==> src/rtl/tone_symbol_sequencer.sv <==
// tone_symbol_sequencer: FIFO-fed tone byte player with fixed symbol and gap timing for the 8-tone modulator
module tone_symbol_sequencer #(
    parameter int SYMBOL_CYCLES = 1000000,
    parameter int GAP_CYCLES    = 250000,
    parameter int FIFO_DEPTH    = 4,
    parameter int CNT_W         = 32
) (
    input  logic                          clk,
    input  logic                          rst,
    input  logic                          flush,
    input  logic [7:0]                    in_data,
    input  logic                          in_valid,
    output logic                          in_ready,
    output logic [7:0]                    data_out,
    output logic                          carrier_en,
    output logic                          busy,
    output logic [$clog2(FIFO_DEPTH):0]   fifo_count
);
    localparam int AW = $clog2(FIFO_DEPTH);
    localparam logic [1:0] IDLE = 2'd0, SYMBOL = 2'd1, GAP = 2'd2;
    logic [1:0] state;
    logic [7:0] mem [FIFO_DEPTH];
    logic [AW-1:0] wr_ptr, rd_ptr;
    logic [CNT_W-1:0] cnt;
    logic push, pop, empty, sym_last, gap_last;
    assign empty    = fifo_count == '0;
    assign in_ready = fifo_count != (AW+1)'(FIFO_DEPTH);
    assign busy     = state != IDLE || !empty;
    assign push     = in_valid && in_ready;
    assign sym_last = cnt == CNT_W'(SYMBOL_CYCLES - 1);
    assign gap_last = cnt == CNT_W'(GAP_CYCLES - 1);
    assign pop      = !empty && (state == IDLE || (state == SYMBOL && sym_last && GAP_CYCLES == 0)
                                               || (state == GAP && gap_last));
    always_ff @(posedge clk)
        if (push && rst && !flush) mem[wr_ptr] <= in_data;
    always_ff @(posedge clk) begin
        if (!rst || flush) begin
            state      <= IDLE;
            wr_ptr     <= '0;
            rd_ptr     <= '0;
            fifo_count <= '0;
            cnt        <= '0;
            data_out   <= 8'h00;
            carrier_en <= 1'b0;
        end else begin
            if (push) wr_ptr <= wr_ptr + 1'b1;
            if (pop) rd_ptr <= rd_ptr + 1'b1;
            fifo_count <= fifo_count + (AW+1)'(push) - (AW+1)'(pop);
            // Any pop starts a fresh symbol regardless of which state it came from
            if (pop) begin
                state      <= SYMBOL;
                data_out   <= mem[rd_ptr];
                carrier_en <= 1'b1;
                cnt        <= '0;
            end else if ((state == SYMBOL && !sym_last) || (state == GAP && !gap_last)) begin
                cnt <= cnt + 1'b1;
            end else if (state == SYMBOL && GAP_CYCLES > 0) begin
                state    <= GAP;
                data_out <= 8'h00;
                cnt      <= '0;
            end else begin
                state      <= IDLE;
                data_out   <= 8'h00;
                carrier_en <= 1'b0;
                cnt        <= '0;
            end
        end
    end
endmodule
==> config.mk <==
export PLATFORM = ihp-sg13g2
export DESIGN_NAME = tone_symbol_sequencer
export DESIGN_NICKNAME = d
export VERILOG_FILES = /design/src/rtl/tone_symbol_sequencer.sv
export SDC_FILE = /design/constraint.sdc
export NUM_CORES = 1
export LEC_CHECK = 0
export ABC_CLOCK_PERIOD_IN_PS = 1800
export BUFFER_PORTS_ARGS = -buffer_cell sg13g2_buf_4
export CORE_ASPECT_RATIO = 0.5
export CORE_UTILIZATION = 31
export CTS_CLUSTER_SIZE = 5
export DETAILED_ROUTE_END_ITERATION = 8
export SLEW_MARGIN = 20
export SYNTH_ARGS = -nofsm -noshare
export SYNTH_HDL_FRONTEND = slang
export SYNTH_SLANG_ARGS = --single-unit
==> constraint.sdc <==
create_clock -name clk -period 1.8 [get_ports clk]
set_input_delay 0.18 -clock clk [delete_from_list [all_inputs] [get_ports clk]]
set_output_delay 0.18 -clock clk [all_outputs]
set_load 0.03 [all_outputs]
# Word-level counts from Yosys, hierarchy flattened
# Memories as Yosys holds them, arrays and structs flattened. A register that Yosys moved wholly into a read port is not among the register bits.
# Index checks and enable logic that the tools add are counted.
dict set report classes {
  n_addsub 5
  n_eq_ne 7
  n_mux 12
  bitwise_logic 1
  n_reduce_logical 22
}
# operator count
set op_table {}
lappend op_table {{$add 32x1->32 const B} 1}
lappend op_table {{$eq 32x18->1 const B} 1}
lappend op_table {{$eq 32x20->1 const B} 1}
lappend op_table {{$mux 8} 2}
lappend op_table {{$logic_and 1x1->1} 7}
lappend op_table {{$mux 1} 7}
lappend op_table {{$mux 2} 3}
lappend op_table {{$logic_not 1->1} 5}
lappend op_table {{$add 2x1->2 const B} 2}
lappend op_table {{$logic_or 1x1->1} 4}
lappend op_table {{$ne 2x2->1 const B} 2}
lappend op_table {{$add 3x1->3} 1}
lappend op_table {{$logic_not 3->1} 1}
lappend op_table {{$ne 3x3->1 const B} 1}
lappend op_table {{$reduce_or 3->1} 1}
lappend op_table {{$sub 3x1->3} 1}
lappend op_table {{$eq 2x1->1 const B} 1}
lappend op_table {{$eq 2x2->1 const B} 1}
lappend op_table {{$logic_not 2->1} 1}
lappend op_table {{$reduce_and 2->1} 1}
lappend op_table {{$reduce_bool 2->1} 1}
lappend op_table {{$reduce_or 2->1} 1}
lappend op_table {{$not 1->1} 1}
dict set report totals {
  reg_bits 50
  ramBits 32
  in_bits 12
  output_inout_bits 14
  wordCells 56
  n_memories 1
}
# memory depth width read_ports rd_clocked_by_memory_dff write_ports line
set memory_table {}
lappend memory_table {mem 4 8 1 1 1 22} ;# logic [7:0] mem [FIFO_DEPTH];

# Longest topological paths before layout
# Gate-level depths: netlist of run 1.
dict set report logic_depth {
  depth_word 6
  depth_mapped 8
  ltp_nobuf 6
}

# Least setup slack after synthesis of run 1
# OpenSTA, ideal clock, no wires.
dict set report synth_timing {
  kind {register to register}
  from {register cnt[0]}
  to {register (tool-made name)}
  t_arrival_ps 1300
  setup_slack_ps 370
  stages_incl_launch_ff 8
  n_path_buf 1
  path_cell_list {dfrbpq_1 -> and4_2 -> and4_1 -> nand4_1 -> a21oi_2 -> buf_8 -> nand3_1 -> a21oi_1}
}
# element line
set synth_rtl {}
lappend synth_rtl {{from (decl)} 24} ;# logic [CNT_W-1:0] cnt;
lappend synth_rtl {{from (signal assigned)} 56} ;# cnt <= cnt + 1'b1;

# Worst setup path after layout of run 1
dict set report layout_timing {
  from {register fifo_count[1]}
  to {memory mem[3][1]}
}
dict set report layout_between {
  elab_chain_cells 6
}
# element line
set layout_rtl {}
lappend layout_rtl {{from (decl)} 17} ;# output logic [$clog2(FIFO_DEPTH):0] fifo_count
lappend layout_rtl {{from (signal assigned)} 48} ;# fifo_count <= fifo_count + (AW+1)'(push) - (AW+1)'(pop);
lappend layout_rtl {{$ne 3x3->1} 27} ;# assign in_ready = fifo_count != (AW+1)'(FIFO_DEPTH);
lappend layout_rtl {{$logic_and 1x1->1} 29} ;# assign push = in_valid && in_ready;
lappend layout_rtl {{$logic_and 1x1->1 (2 in series)} 35} ;# if (push && rst && !flush) mem[wr_ptr] <= in_data;
lappend layout_rtl {{$mux 1} 35}
lappend layout_rtl {{$mux 1 (not written as such)} 35}
lappend layout_rtl {{to (decl)} 22}
# No other way between the ends.

==> results.md, run 1 <==
- Ys flop type: dfrbpq_1
- Hold Crit Class: input pin to register
- Clk pwr share: 0.402
- Area growth syn-to-layout: 24.61%
- Int Pwr: 4.127 mW
- Crit path from: fifo_count[1]
- Worst-path clk slew: 0.03 ns
- Std cell rows: 28
- Startpoint class of the critical path: register
- Die area: 35930 µm²
- Max Cap Violations: 0
- Routed wl Metal3: 4382 µm
- R2r setup slk: 0.15 ns
- RSZ-0062 raised after global routing: no
- Final slew viol count: 0
- Setup-failing EPs final: 0
- Worst-Skew Late Latency: 0.30 ns
- Max-slew headroom: 0.6990
- DRT iter0 DRCs: 130
- CP Cell Sequence: nor2_1 -> a21oi_1 -> nand4_1 -> mux2_1
- Fill count: 1399
- Max-fanout violation count: 1
- Violated checks: fanout limit
- Die width: 251.1 µm
- Hpwl dp: 7711 µm
- Endpoint type of the worst setup path: register
- Tcrit/Tclk final: 0.9163
- Layout Skew: 0.004367 ns
- Setup TNS: 0 ns
- Port-buffer cells: 25
- Initial antenna violation count: 0
- CTS Hold Bufs: 0
- Fmax: 606.3 MHz
- Ant diodes: 0
- GPL Wtd Cong: 0.4457
- H-tree levels: 4
- Synth unique cells: 30
- First-pass GRT wire length: 17750 µm
- Combinational share of power: 0.045
- Syn Area/Cell: 20.34 µm²
- Sw Ratio: 0.1527
- Period minus WS final: 1.649 ns
- CTS resizes: 0
- Metal4 routed WL: 178 µm
- Core Area: 22810 µm²
- Critical path peak fanout: 8
- CP peak stage delay: 0.69 ns
- Ports: 26
- IR drop worst, VDD: 16020 µV
- FF-to-FF path depth: 4
- Crit path required time: 1.97 ns
- Slowest stage cell, crit path: nand4_1
- #FFs+latches synth: 84
- DP Worst Slack: 0.1865 ns
- TritonCTS Buffers: 17
- Root Driver: buf_8
- Cell Area, Synth: 7241 µm²
- GRT overflow: 0
- Post-Synthesis Cells: 356
- Worst Path Class, Setup: register to register
- Initial Util: 0.3175
- CTS tree: built
- Setup Buffers After CTS: 0
- GRT Resource Usage Total: 0.04369
- Sequential share of the synthesized area: 0.5683
- RR Startpoint: fifo_count[1]
- Psw: 0.7439 mW
- Vias per cell: 5.377
- Layout Nets: 498
- Layout cell share with drive strength beyond 1: 0.09677
- FF-to-FF End: mem[3][1]
- Final Hold Viols: 0
- Most frequent cells in the layout: dfrbpq_1, tiehi, nor2_1
- CTS Buffer Depth: 2
- Critical Path End: mem[3][1]
- Die Y-Extent: 143.1 µm
- Vias in the first global route: 2835
- Static leakage: 908.5 nW
- Metal2 Wirelength: 6202 µm
- Pwr dens: 539.9 nW/µm²
- Worst setup margin: 0.1507 ns
- Drt wl/cell: 21.70 µm
- Routed WL: 10760 µm
- Power share of the sequential group: 0.554
- Outcome: finished, violations left
- CP arrival: 1.82 ns
- Clock Sinks: 84
- # DRC: 0
- Total number of vias: 2667
- Largest net degree at the start of global routing: 17
- Synth Warn #: 1
- Number of detailed-route iterations in the first pass: 4
- Tap Cells: 0
- Least-Margin Pin Slew: 0.7548 ns
- Final ANT Viol Nets: 0
[per-stage QoR]
stage,std cells,total power [mW],instance area [µm²],hold WS [ns],utilization
2_1_floorplan,439,2.868,7844,0.2795,-
6_report,496,4.872,9023,0.08406,0.3956
4_1_cts,496,4.917,9023,0.06605,0.3956
5_1_grt,496,5.025,9023,0.06022,0.3956
3_5_place_dp,467,2.935,8208,0.2973,0.3598
3_3_place_gp,467,2.932,8208,0.2983,0.3598
[synthesized netlist by cell type, types with 4 or more instances]
cell type	number	area share
dfrbpq_1	84	0.57
nor2_1	48	0.048
mux2_1	32	0.080
nand2_1	21	0.021
xnor2_1	20	0.040
nand3_1	19	0.024
inv_1	18	0.014
xor2_1	16	0.032
and2_1	11	0.014
o21ai_1	10	0.013
buf_1	8	0.0080
mux4_1	8	0.042
nand4_1	8	0.012
nor4_1	8	0.012
and3_1	7	0.012
nor3_1	7	0.0088
a21oi_1	6	0.0075
a21o_1	4	0.0070
and4_1	4	0.0080
buf_2	4	0.0050
[power by group through the flow]
stage | registers [mW] | clock network (mW) | logic [mW]
5_1_grt | 2.71 | 2.08 | 0.242
6_report | 2.70 | 1.96 | 0.217
2_1_floorplan | 2.71 | 0 | 0.155
3_5_place_dp | 2.72 | 0 | 0.214
3_3_place_gp | 2.72 | 0 | 0.212
4_1_cts | 2.70 | 2.00 | 0.218
[flip-flops by register name (all words and copies together) (netlist names), named ones only]
| register | flops |
|---|---|
| data_out | 8 |
| mem | 32 |
| fifo_count | 3 |
| cnt | 32 |
| wr_ptr | 2 |
| rd_ptr | 2 |
| state | 2 |
| carrier_en | 1 |
[per-layer routing]
metal / GRT usage / part of all wire / up-vias
Metal5: 0 / 0 / -
Metal3: 0.06645 / 0.41 / 24
Metal4: 0.001501 / 0.017 / 0
Metal1: - / - / 1483
Metal2: 0.1124 / 0.58 / 1160
[worst min path at each step]
| stage | startpoint | end | slack, ns | cells past startpoint |
|---|---|---|---|---|
| after floorplan | cnt[0] | cnt[0] | 0.28 | 1 |
| after global placement | data_out[2] | data_out[2] | 0.30 | 2 |
| after detailed placement | data_out[2] | data_out[2] | 0.30 | 2 |
| after CTS | in_data[1] | mem[2][1] | 0.07 | 2 |
| after global routing | in_data[1] | mem[2][1] | 0.06 | 2 |
| final | in_data[2] | mem[3][2] | 0.08 | 2 |
[layout make-up]
cell class,instances,area (µm²),share of cell area
clock inverters,12,65.32,0.007239
multi-input cells,240,2903,0.3217
tie cells,84,609.6,0.06756
inverters,18,97.98,0.01086
flip-flops and latches,84,4115,0.4561
repair buffers,41,482.6,0.05349
clock buffers,17,749.3,0.08305
[worst max-delay path: cells and delay by family (launching register included)]
kind / cells / cell delay [ns]
flip-flops: 1 / 0.25
AO/OA/AOI/OAI: 1 / 0.23
multiplexers: 1 / 0.27
AND/OR/NAND/NOR: 2 / 0.79
[logic make-up (layout without fill, tap and decap cells)]
family	after synthesis	after routing	synth area share
flops	84	84	0.5683
mux	40	40	0.1223
xor+xnor	36	36	0.07216
compound gates	24	24	0.03407
other cells	1	84	0.001002
simple gates	140	140	0.1724
buf+inv	31	88	0.02982
Power figures use the tool's default switching activity.
==> run 2: changes to the inputs <==
ABC_CLOCK_PERIOD_IN_PS = 1700   (was 1800)
BUFFER_PORTS_ARGS = unset   (was -buffer_cell sg13g2_buf_4)
DONT_BUFFER_PORTS = 1   (was unset)
clock period = 1.7 ns   (was 1.8 ns; I/O delays follow)
==> run 2 against run 1 <==
  * The run still ends with fanout limit unresolved
  * Cell count decreased by 0.20%
  * Non-clock buffer count down 1
  * Final area fell by 0.72%
  * Total power rose by 5.8%
  * Global-route usage hardly changed
  * Via count fell by 1.5%
  * Sequential share of layout area grew 0.33 points
  * Critical endpoint is now cnt[21]
  * Largest cell class unchanged
  * Largest power group unchanged
==> results.md, run 2 (synthesized netlist as in run 1, its figures left out) <==
- Outcome: finished, violations left
- Violated checks: fanout limit
- Die width: 251.1 µm (unchanged)
- Std cell rows: 28 (unchanged)
- Vias per cell: 5.309 (-1.3%)
- Core Area: 22810 µm² (unchanged)
- Max-slew headroom: 0.6811 (-0.01784)
- Tap Cells: 0 (unchanged)
- CP Cell Sequence: nor4_1 -> and4_1 -> and2_1 -> nand3_1 -> a22oi_1 -> buf_1 -> buf_2 -> nor2_1
- Vias in the first global route: 2795 (-1.4%)
- TritonCTS Buffers: 17 (unchanged)
- First-pass GRT wire length: 17650 µm (-0.53%)
- Layout Skew: 0.003773 ns (-0.0005945 ns)
- Max Cap Violations: 0 (unchanged)
- Least-Margin Pin Slew: 0.7995 ns (+0.04474 ns)
- Routed WL: 11110 µm (+3.2%)
- Hpwl dp: 7889 µm (+2.3%)
- Die area: 35930 µm² (unchanged)
- Port-buffer cells: 0 (-100%)
- Die Y-Extent: 143.1 µm (unchanged)
- Period minus WS final: 1.519 ns (-0.1303 ns)
- Worst-Skew Late Latency: 0.29 ns (about the same)
- Finished Layout Cells: 495 (-0.20%)
- Slowest stage cell, crit path: and4_1
- Static leakage: 916.1 nW (+0.83%)
- CP arrival: 1.69 ns (-0.13 ns)
- Startpoint class of the critical path: register
- CP peak stage delay: 0.23 ns (-0.46 ns)
- Initial Util: 0.3175 (unchanged)
- Inst Count DP: 448 (-4.1%)
- Most frequent cells in the layout: dfrbpq_1, tiehi, nor2_1
- Area growth syn-to-layout: 23.70%
- Worst-path clk slew: 0.03 ns (about the same)
- Metal2 Wirelength: 6579 µm (+6.1%)
- Ant diodes: 0 (unchanged)
- WHS: 0.01464 ns (-0.06942 ns)
- Layout Nets: 497 (-0.20%)
- CTS Buffer Depth: 2 (unchanged)
- Drt wl/cell: 22.44 µm (+3.4%)
- Endpoint type of the worst setup path: register
- Number of detailed-route iterations in the first pass: 4 (unchanged)
- CTS tree: built
- Crit path required time: 1.87 ns (-0.10 ns)
- Tcrit/Tclk final: 0.8935 (-0.02275)
- Ports: 26 (unchanged)
- Total number of vias: 2628 (-1.5%)
- H-tree levels: 4 (unchanged)
- Clock Sinks: 84 (unchanged)
- Max-fanout violation count: 1 (unchanged)
- Largest net degree at the start of global routing: 17 (unchanged)
- Final Hold Viols: 0 (unchanged)
- DRT iter0 DRCs: 107 (-18%)
- Setup TNS: 0 ns (unchanged)
- Critical path peak fanout: 8 (unchanged)
- Final ANT Viol Nets: 0 (unchanged)
- Root Driver: buf_8
- Routed wl Metal3: 4469 µm (+2.0%)
- Layout cell share with drive strength beyond 1: 0.05253 (-0.04425)
- Hold Startpoint: in_data[0]
- IR drop worst, VDD: 4115 µV (-74%)
- Crit path from: cnt[24]
- Hold Crit Class: input pin to register
- Top flop regs: cnt (32), mem (32), data_out (8)
- RR Startpoint: cnt[24]
- Pwr dens: 575.6 nW/µm² (+6.6%)
- GRT Resource Usage Total: 0.04356 (-0.0001361)
- Setup-failing EPs final: 0 (unchanged)
- Kind of cell adding the most delay to the critical path: simple AND/OR/NAND/NOR gates
- RSZ-0062 raised after global routing: no
- # DRC: 0 (unchanged)
- Crit path buf inv count: 2 (+2)
- Initial antenna violation count: 0 (unchanged)
- Worst Path Class, Setup: register to register
- GPL Wtd Cong: 0.4441 (-0.36%)
- Fmax: 658.3 MHz (+8.6%)
- Final slew viol count: 0 (unchanged)
- GRT overflow: 0 (unchanged)
- Metal4 routed WL: 61 µm (-66%)
==> run 2: cell count changes in the layout (fill, tap and decap cells not counted) <==
cell	delta
buf_2	+3
buf_1	+8
dlygate4sd3_1	+13
buf_4	-25
==> run 2: final cells by class <==
cell class / count / area [µm²]
Tie cell: 84 / 609.6
Clock inverter: 12 / 65.32
Multi-Input combinational cell: 240 / 2903
Sequential cell: 84 / 4115
Clock buffer: 17 / 749.3
Fill cell: 1380 / 13850
Inverter: 18 / 97.98
Timing Repair Buffer: 40 / 417.3
==> run 2: layer usage <==
layer	part of all wire	global-route usage
Metal2	0.59	0.1134
Metal3	0.40	0.06635
Metal4	0.0055	0
Metal5	0	0
==> run 2: power by group <==
part	internal, mW	switching (mW)
clock network	1.43	0.644
logic	0.124	0.0977
registers	2.82	0.0464
total	4.37	0.788
==> run 2: final timing paths <==
path / end / slack, ns / cells past startpoint
worst max-delay path: cnt[21] / 0.18 / 8
worst min-delay path: mem[0][0] / 0.01 / 1
worst max register to register: cnt[21] / 0.18 / 8
worst min register to register: mem[1][3] / 0.31 / 1
==> run 2: worst reg2reg max path: cells and delay by family (launching register included) <==
kind | cells | stage delay (ns)
and+or+nand+nor | 5 | 0.72
AOI/OAI and AO/OA | 1 | 0.13
buffers and inverters | 2 | 0.35
DFF | 1 | 0.20
==> run 2: through the flow <==
| step | worst slack, ns | total power [mW] | utilization | cell area [µm²] |
|---|---|---|---|---|
| floorplan | 0.2702 | 3.037 | - | 7844 |
| global placement | 0.1576 | 3.073 | 0.3460 | 7893 |
| detailed placement | 0.1511 | 3.077 | 0.3460 | 7893 |
| CTS | 0.1369 | 5.185 | 0.3874 | 8838 |
| global route | 0.01896 | 5.313 | 0.3927 | 8958 |
| finish | 0.1810 | 5.156 | 0.3927 | 8958 |
==> run 2: timing repair <==
action | in CTS | in global routing
gates resized for setup | 0 | 1
hold endpoints to repair | 22 | 5
hold buffers | 8 | 5
endpoints found under the setup margin | 0 | 6
setup buffers | 0 | 5
==> run 3: changes to the inputs <==
ABC_AREA = 1   (was unset)
==> run 3 against run 2 <==
  * The flow still finishes with violations (fanout limit)
  * Clock power about the same
  * Synthesized cell count increased by 23%
  * Fmax decreased by 9.7%
  * Clock-buffer cell count unchanged
  * Utilization increased by 1.5 points
  * Sequential power increased by 4%
  * Register-to-register slack got worse by 0.16 ns
  * Largest cell class unchanged
==> results.md, run 3 <==
- Static leakage: 843.9 nW (-7.9%)
- Top flop regs: cnt (32), mem (32), data_out (8)
- Synth cell count leaders: dfrbpq_1, nand2_1, inv_1, nor2_1, o21ai_1
- Ant diodes: 0 (unchanged)
- Layout cell share with drive strength beyond 1: 0.09466 (+0.04214)
- Worst-Skew Late Latency: 0.29 ns (about the same)
- Initial antenna violation count: 0 (unchanged)
- First-pass GRT wire length: 17930 µm (+1.6%)
- Clock Sinks: 84 (unchanged)
- Die area: 35150 µm² (-2.2%)
- CTS Buffer Depth: 2 (unchanged)
- Top-count cell post-synth: dfrbpq_1
- Pwr dens: 613.1 nW/µm² (+6.5%)
- Total power: 5.427 mW (+5.2%)
- # DRC: 0 (unchanged)
- Hold Crit Class: input pin to register
- Initial Util: 0.3247 (+0.007271)
- GRT Resource Usage Total: 0.04415 (+0.0005984)
- Setup TNS: 0 ns (unchanged)
- Max-fanout violation count: 1 (unchanged)
- Sequential share of the synthesized area: 0.5840 (+0.01567)
- Layout Skew: 0.005114 ns (+0.001341 ns)
- Period minus WS final: 1.682 ns (+0.1633 ns)
- TritonCTS Buffers: 17 (unchanged)
- Core Area: 21700 µm² (-4.9%)
- Final ANT Viol Nets: 0 (unchanged)
- Max-slew headroom: 0.8748 (+0.1937)
- Number of detailed-route iterations in the first pass: 6 (+2)
- IR drop worst, VDD: 14250 µV (+250%)
- Synth top area share: 0.5840 (+0.01567)
- Fill count: 1341 (-2.8%)
- Vias per cell: 5.291 (-0.34%)
- CP Cell Sequence: nand3_1 -> nor3_2 -> nand4_1 -> nor3_2 -> nand4_1 -> nor3_2 -> nand4_1 -> buf_2 -> nor2_2 -> nand2_2 -> nor3_2 -> nor2_2 -> nor2_2
- CP arrival: 1.86 ns (+0.17 ns)
- #FFs+latches synth: 84 (unchanged)
- Least-Margin Pin Slew: 0.3139 ns (-0.4856 ns)
- Port-buffer cells: 0 (unchanged)
- Root Driver: buf_8
- Design Area, Final: 8852 µm² (-1.2%)
- Synth area leaders: dfrbpq_1, o21ai_1, nand2_1
- RSZ-0062 raised after global routing: yes
- Kind of cell adding the most delay to the critical path: simple AND/OR/NAND/NOR gates
- Largest net degree at the start of global routing: 17 (unchanged)
- Violated checks: fanout limit
- Most common cell after layout, fill and taps aside: tiehi
- Tap Cells: 0 (unchanged)
- Critical path peak fanout: 4 (-4)
- Outcome: finished, violations left
- Die width: 248.2 µm (-1.2%)
- Final slew viol count: 0 (unchanged)
- CP peak stage delay: 0.19 ns (-0.04 ns)
- Placed cell area: 7865 µm² (-0.34%)
- Slowest stage cell, crit path: dfrbpq_2
- Ys flop type: dfrbpq_1
- Worst Path Class, Setup: register to register
- Finished Layout Cells: 581 (+17%)
- H-tree levels: 4 (unchanged)
- Total number of vias: 3074 (+17%)
- Hpwl dp: 8212 µm (+4.1%)
- Max Cap Violations: 0 (unchanged)
- DRT iter0 DRCs: 170 (+59%)
- Post-Synthesis Cells: 438 (+23%)
- Tcrit/Tclk final: 0.9896 (+0.09607)
- Layout Nets: 583 (+17%)
- Synth unique cells: 27 (-10%)
- Crit path buf inv count: 1 (-1)
- Vias in the first global route: 3002 (+7.4%)
- Std cell rows: 27 (-3.6%)
- Most frequent cells in the layout: tiehi, dfrbpq_1, inv_1
- Area growth syn-to-layout: 25.62%
- Ports: 26 (unchanged)
- Fmax: 594.4 MHz (-9.7%)
- Routed WL: 11060 µm (-0.46%)
- Setup-failing EPs final: 0 (unchanged)
- Most used cell, CP: nor3_2
- Final Hold Viols: 0 (unchanged)
- Crit path required time: 1.87 ns (about the same)
- GPL Wtd Cong: 0.4461 (+0.45%)
- CTS Hold Bufs: 0 (-8)
- Worst-path clk slew: 0.03 ns (about the same)
- Cell Area, Synth: 7047 µm² (-2.7%)
- Endpoint type of the worst setup path: register
- Inst Count DP: 541 (+21%)
- CTS tree: built
- Syn Area/Cell: 16.09 µm² (-21%)
- Drt wl/cell: 19.03 µm (-15%)
- Die Y-Extent: 141.6 µm (-1.0%)
- Startpoint class of the critical path: register
- Post-synth top area cell: dfrbpq_1
- Synth Warn #: 1 (unchanged)
- GRT overflow: 0 (unchanged)
## run 3: changes by cell type after synthesis, moves of 7 or more
cell	before	now
xor2_1	16	3
mux4_1	8	0
nor2b_1	2	10
a21oi_1	6	17
xnor2_1	20	2
and2_1	11	3
nor3_1	7	33
nor2_1	48	55
and3_1	7	0
nand2_1	21	60
nand3_1	19	8
o21ai_1	10	54
inv_1	18	55
mux2_1	32	1
## run 3: cells by family (layout without fill, tap and decap cells)
logic type | after synthesis | count (layout) | share of synthesized area
buf+inv | 69 | 129 | 0.05690
flops | 84 | 84 | 0.5840
xor+xnor | 5 | 5 | 0.01030
other cells | 1 | 84 | 0.001030
mux | 1 | 1 | 0.002575
simple gates | 196 | 196 | 0.2351
compound gates | 82 | 82 | 0.1102
## run 3: final cells by class
| cell class | count | area (µm²) | area share |
|---|---|---|---|
| multi-input combinational | 284 | 2609 | 0.2947 |
| clock inverter | 12 | 65.32 | 0.007379 |
| sequential | 84 | 4119 | 0.4653 |
| timing repair buffer | 45 | 401.0 | 0.04530 |
| inverter | 55 | 299.4 | 0.03382 |
| tie | 84 | 609.6 | 0.06887 |
| clock buffer | 17 | 749.3 | 0.08465 |
## run 3: what timing repair did
action	4_1_cts	5_1_grt
gates resized for setup	2	16
pin swaps	3	7
setup endpoints to repair	4	45
endpoints found under the hold margin	0	0
setup buffers	2	9
## run 3: final timing paths
check                  from             to  slack [ns]  cells past startpoint
setup / recovery     cnt[0]        cnt[27]        0.02                     13
hold / removal        flush  fifo_count[1]        0.04                      3
setup reg to reg     cnt[0]        cnt[27]        0.02                     13
hold reg to reg   mem[2][2]      mem[2][2]        0.29                      2
## run 3: metrics by stage
stage | worst slack [ns] | utilization | hold WS, ns
6_report | 0.01773 | 0.4079 | 0.04049
5_1_grt | -0.1984 | 0.4079 | 0.03548
4_1_cts | 0.003320 | 0.4010 | 0.02610
3_5_place_dp | -0.03829 | 0.3624 | 0.2608
3_3_place_gp | 0.03697 | 0.3624 | 0.2574
2_1_floorplan | -0.09132 | - | 0.2481
## run 3: per-layer routing
metal   track usage  wire length [µm]
Metal5            0                10
Metal4            0               219
Metal3      0.06698              4550
Metal2       0.1156              6278
## run 3: where the power goes
group	total [mW]	switching [mW]	internal [mW]
registers	2.97	0.0780	2.89
logic	0.392	0.251	0.141
clock network	2.07	0.638	1.43
## run 3: tightest hold or removal path, delay by kind of cell
kind            cells  cell delay, ns
compound gates      1            0.05
simple gates        2            0.08
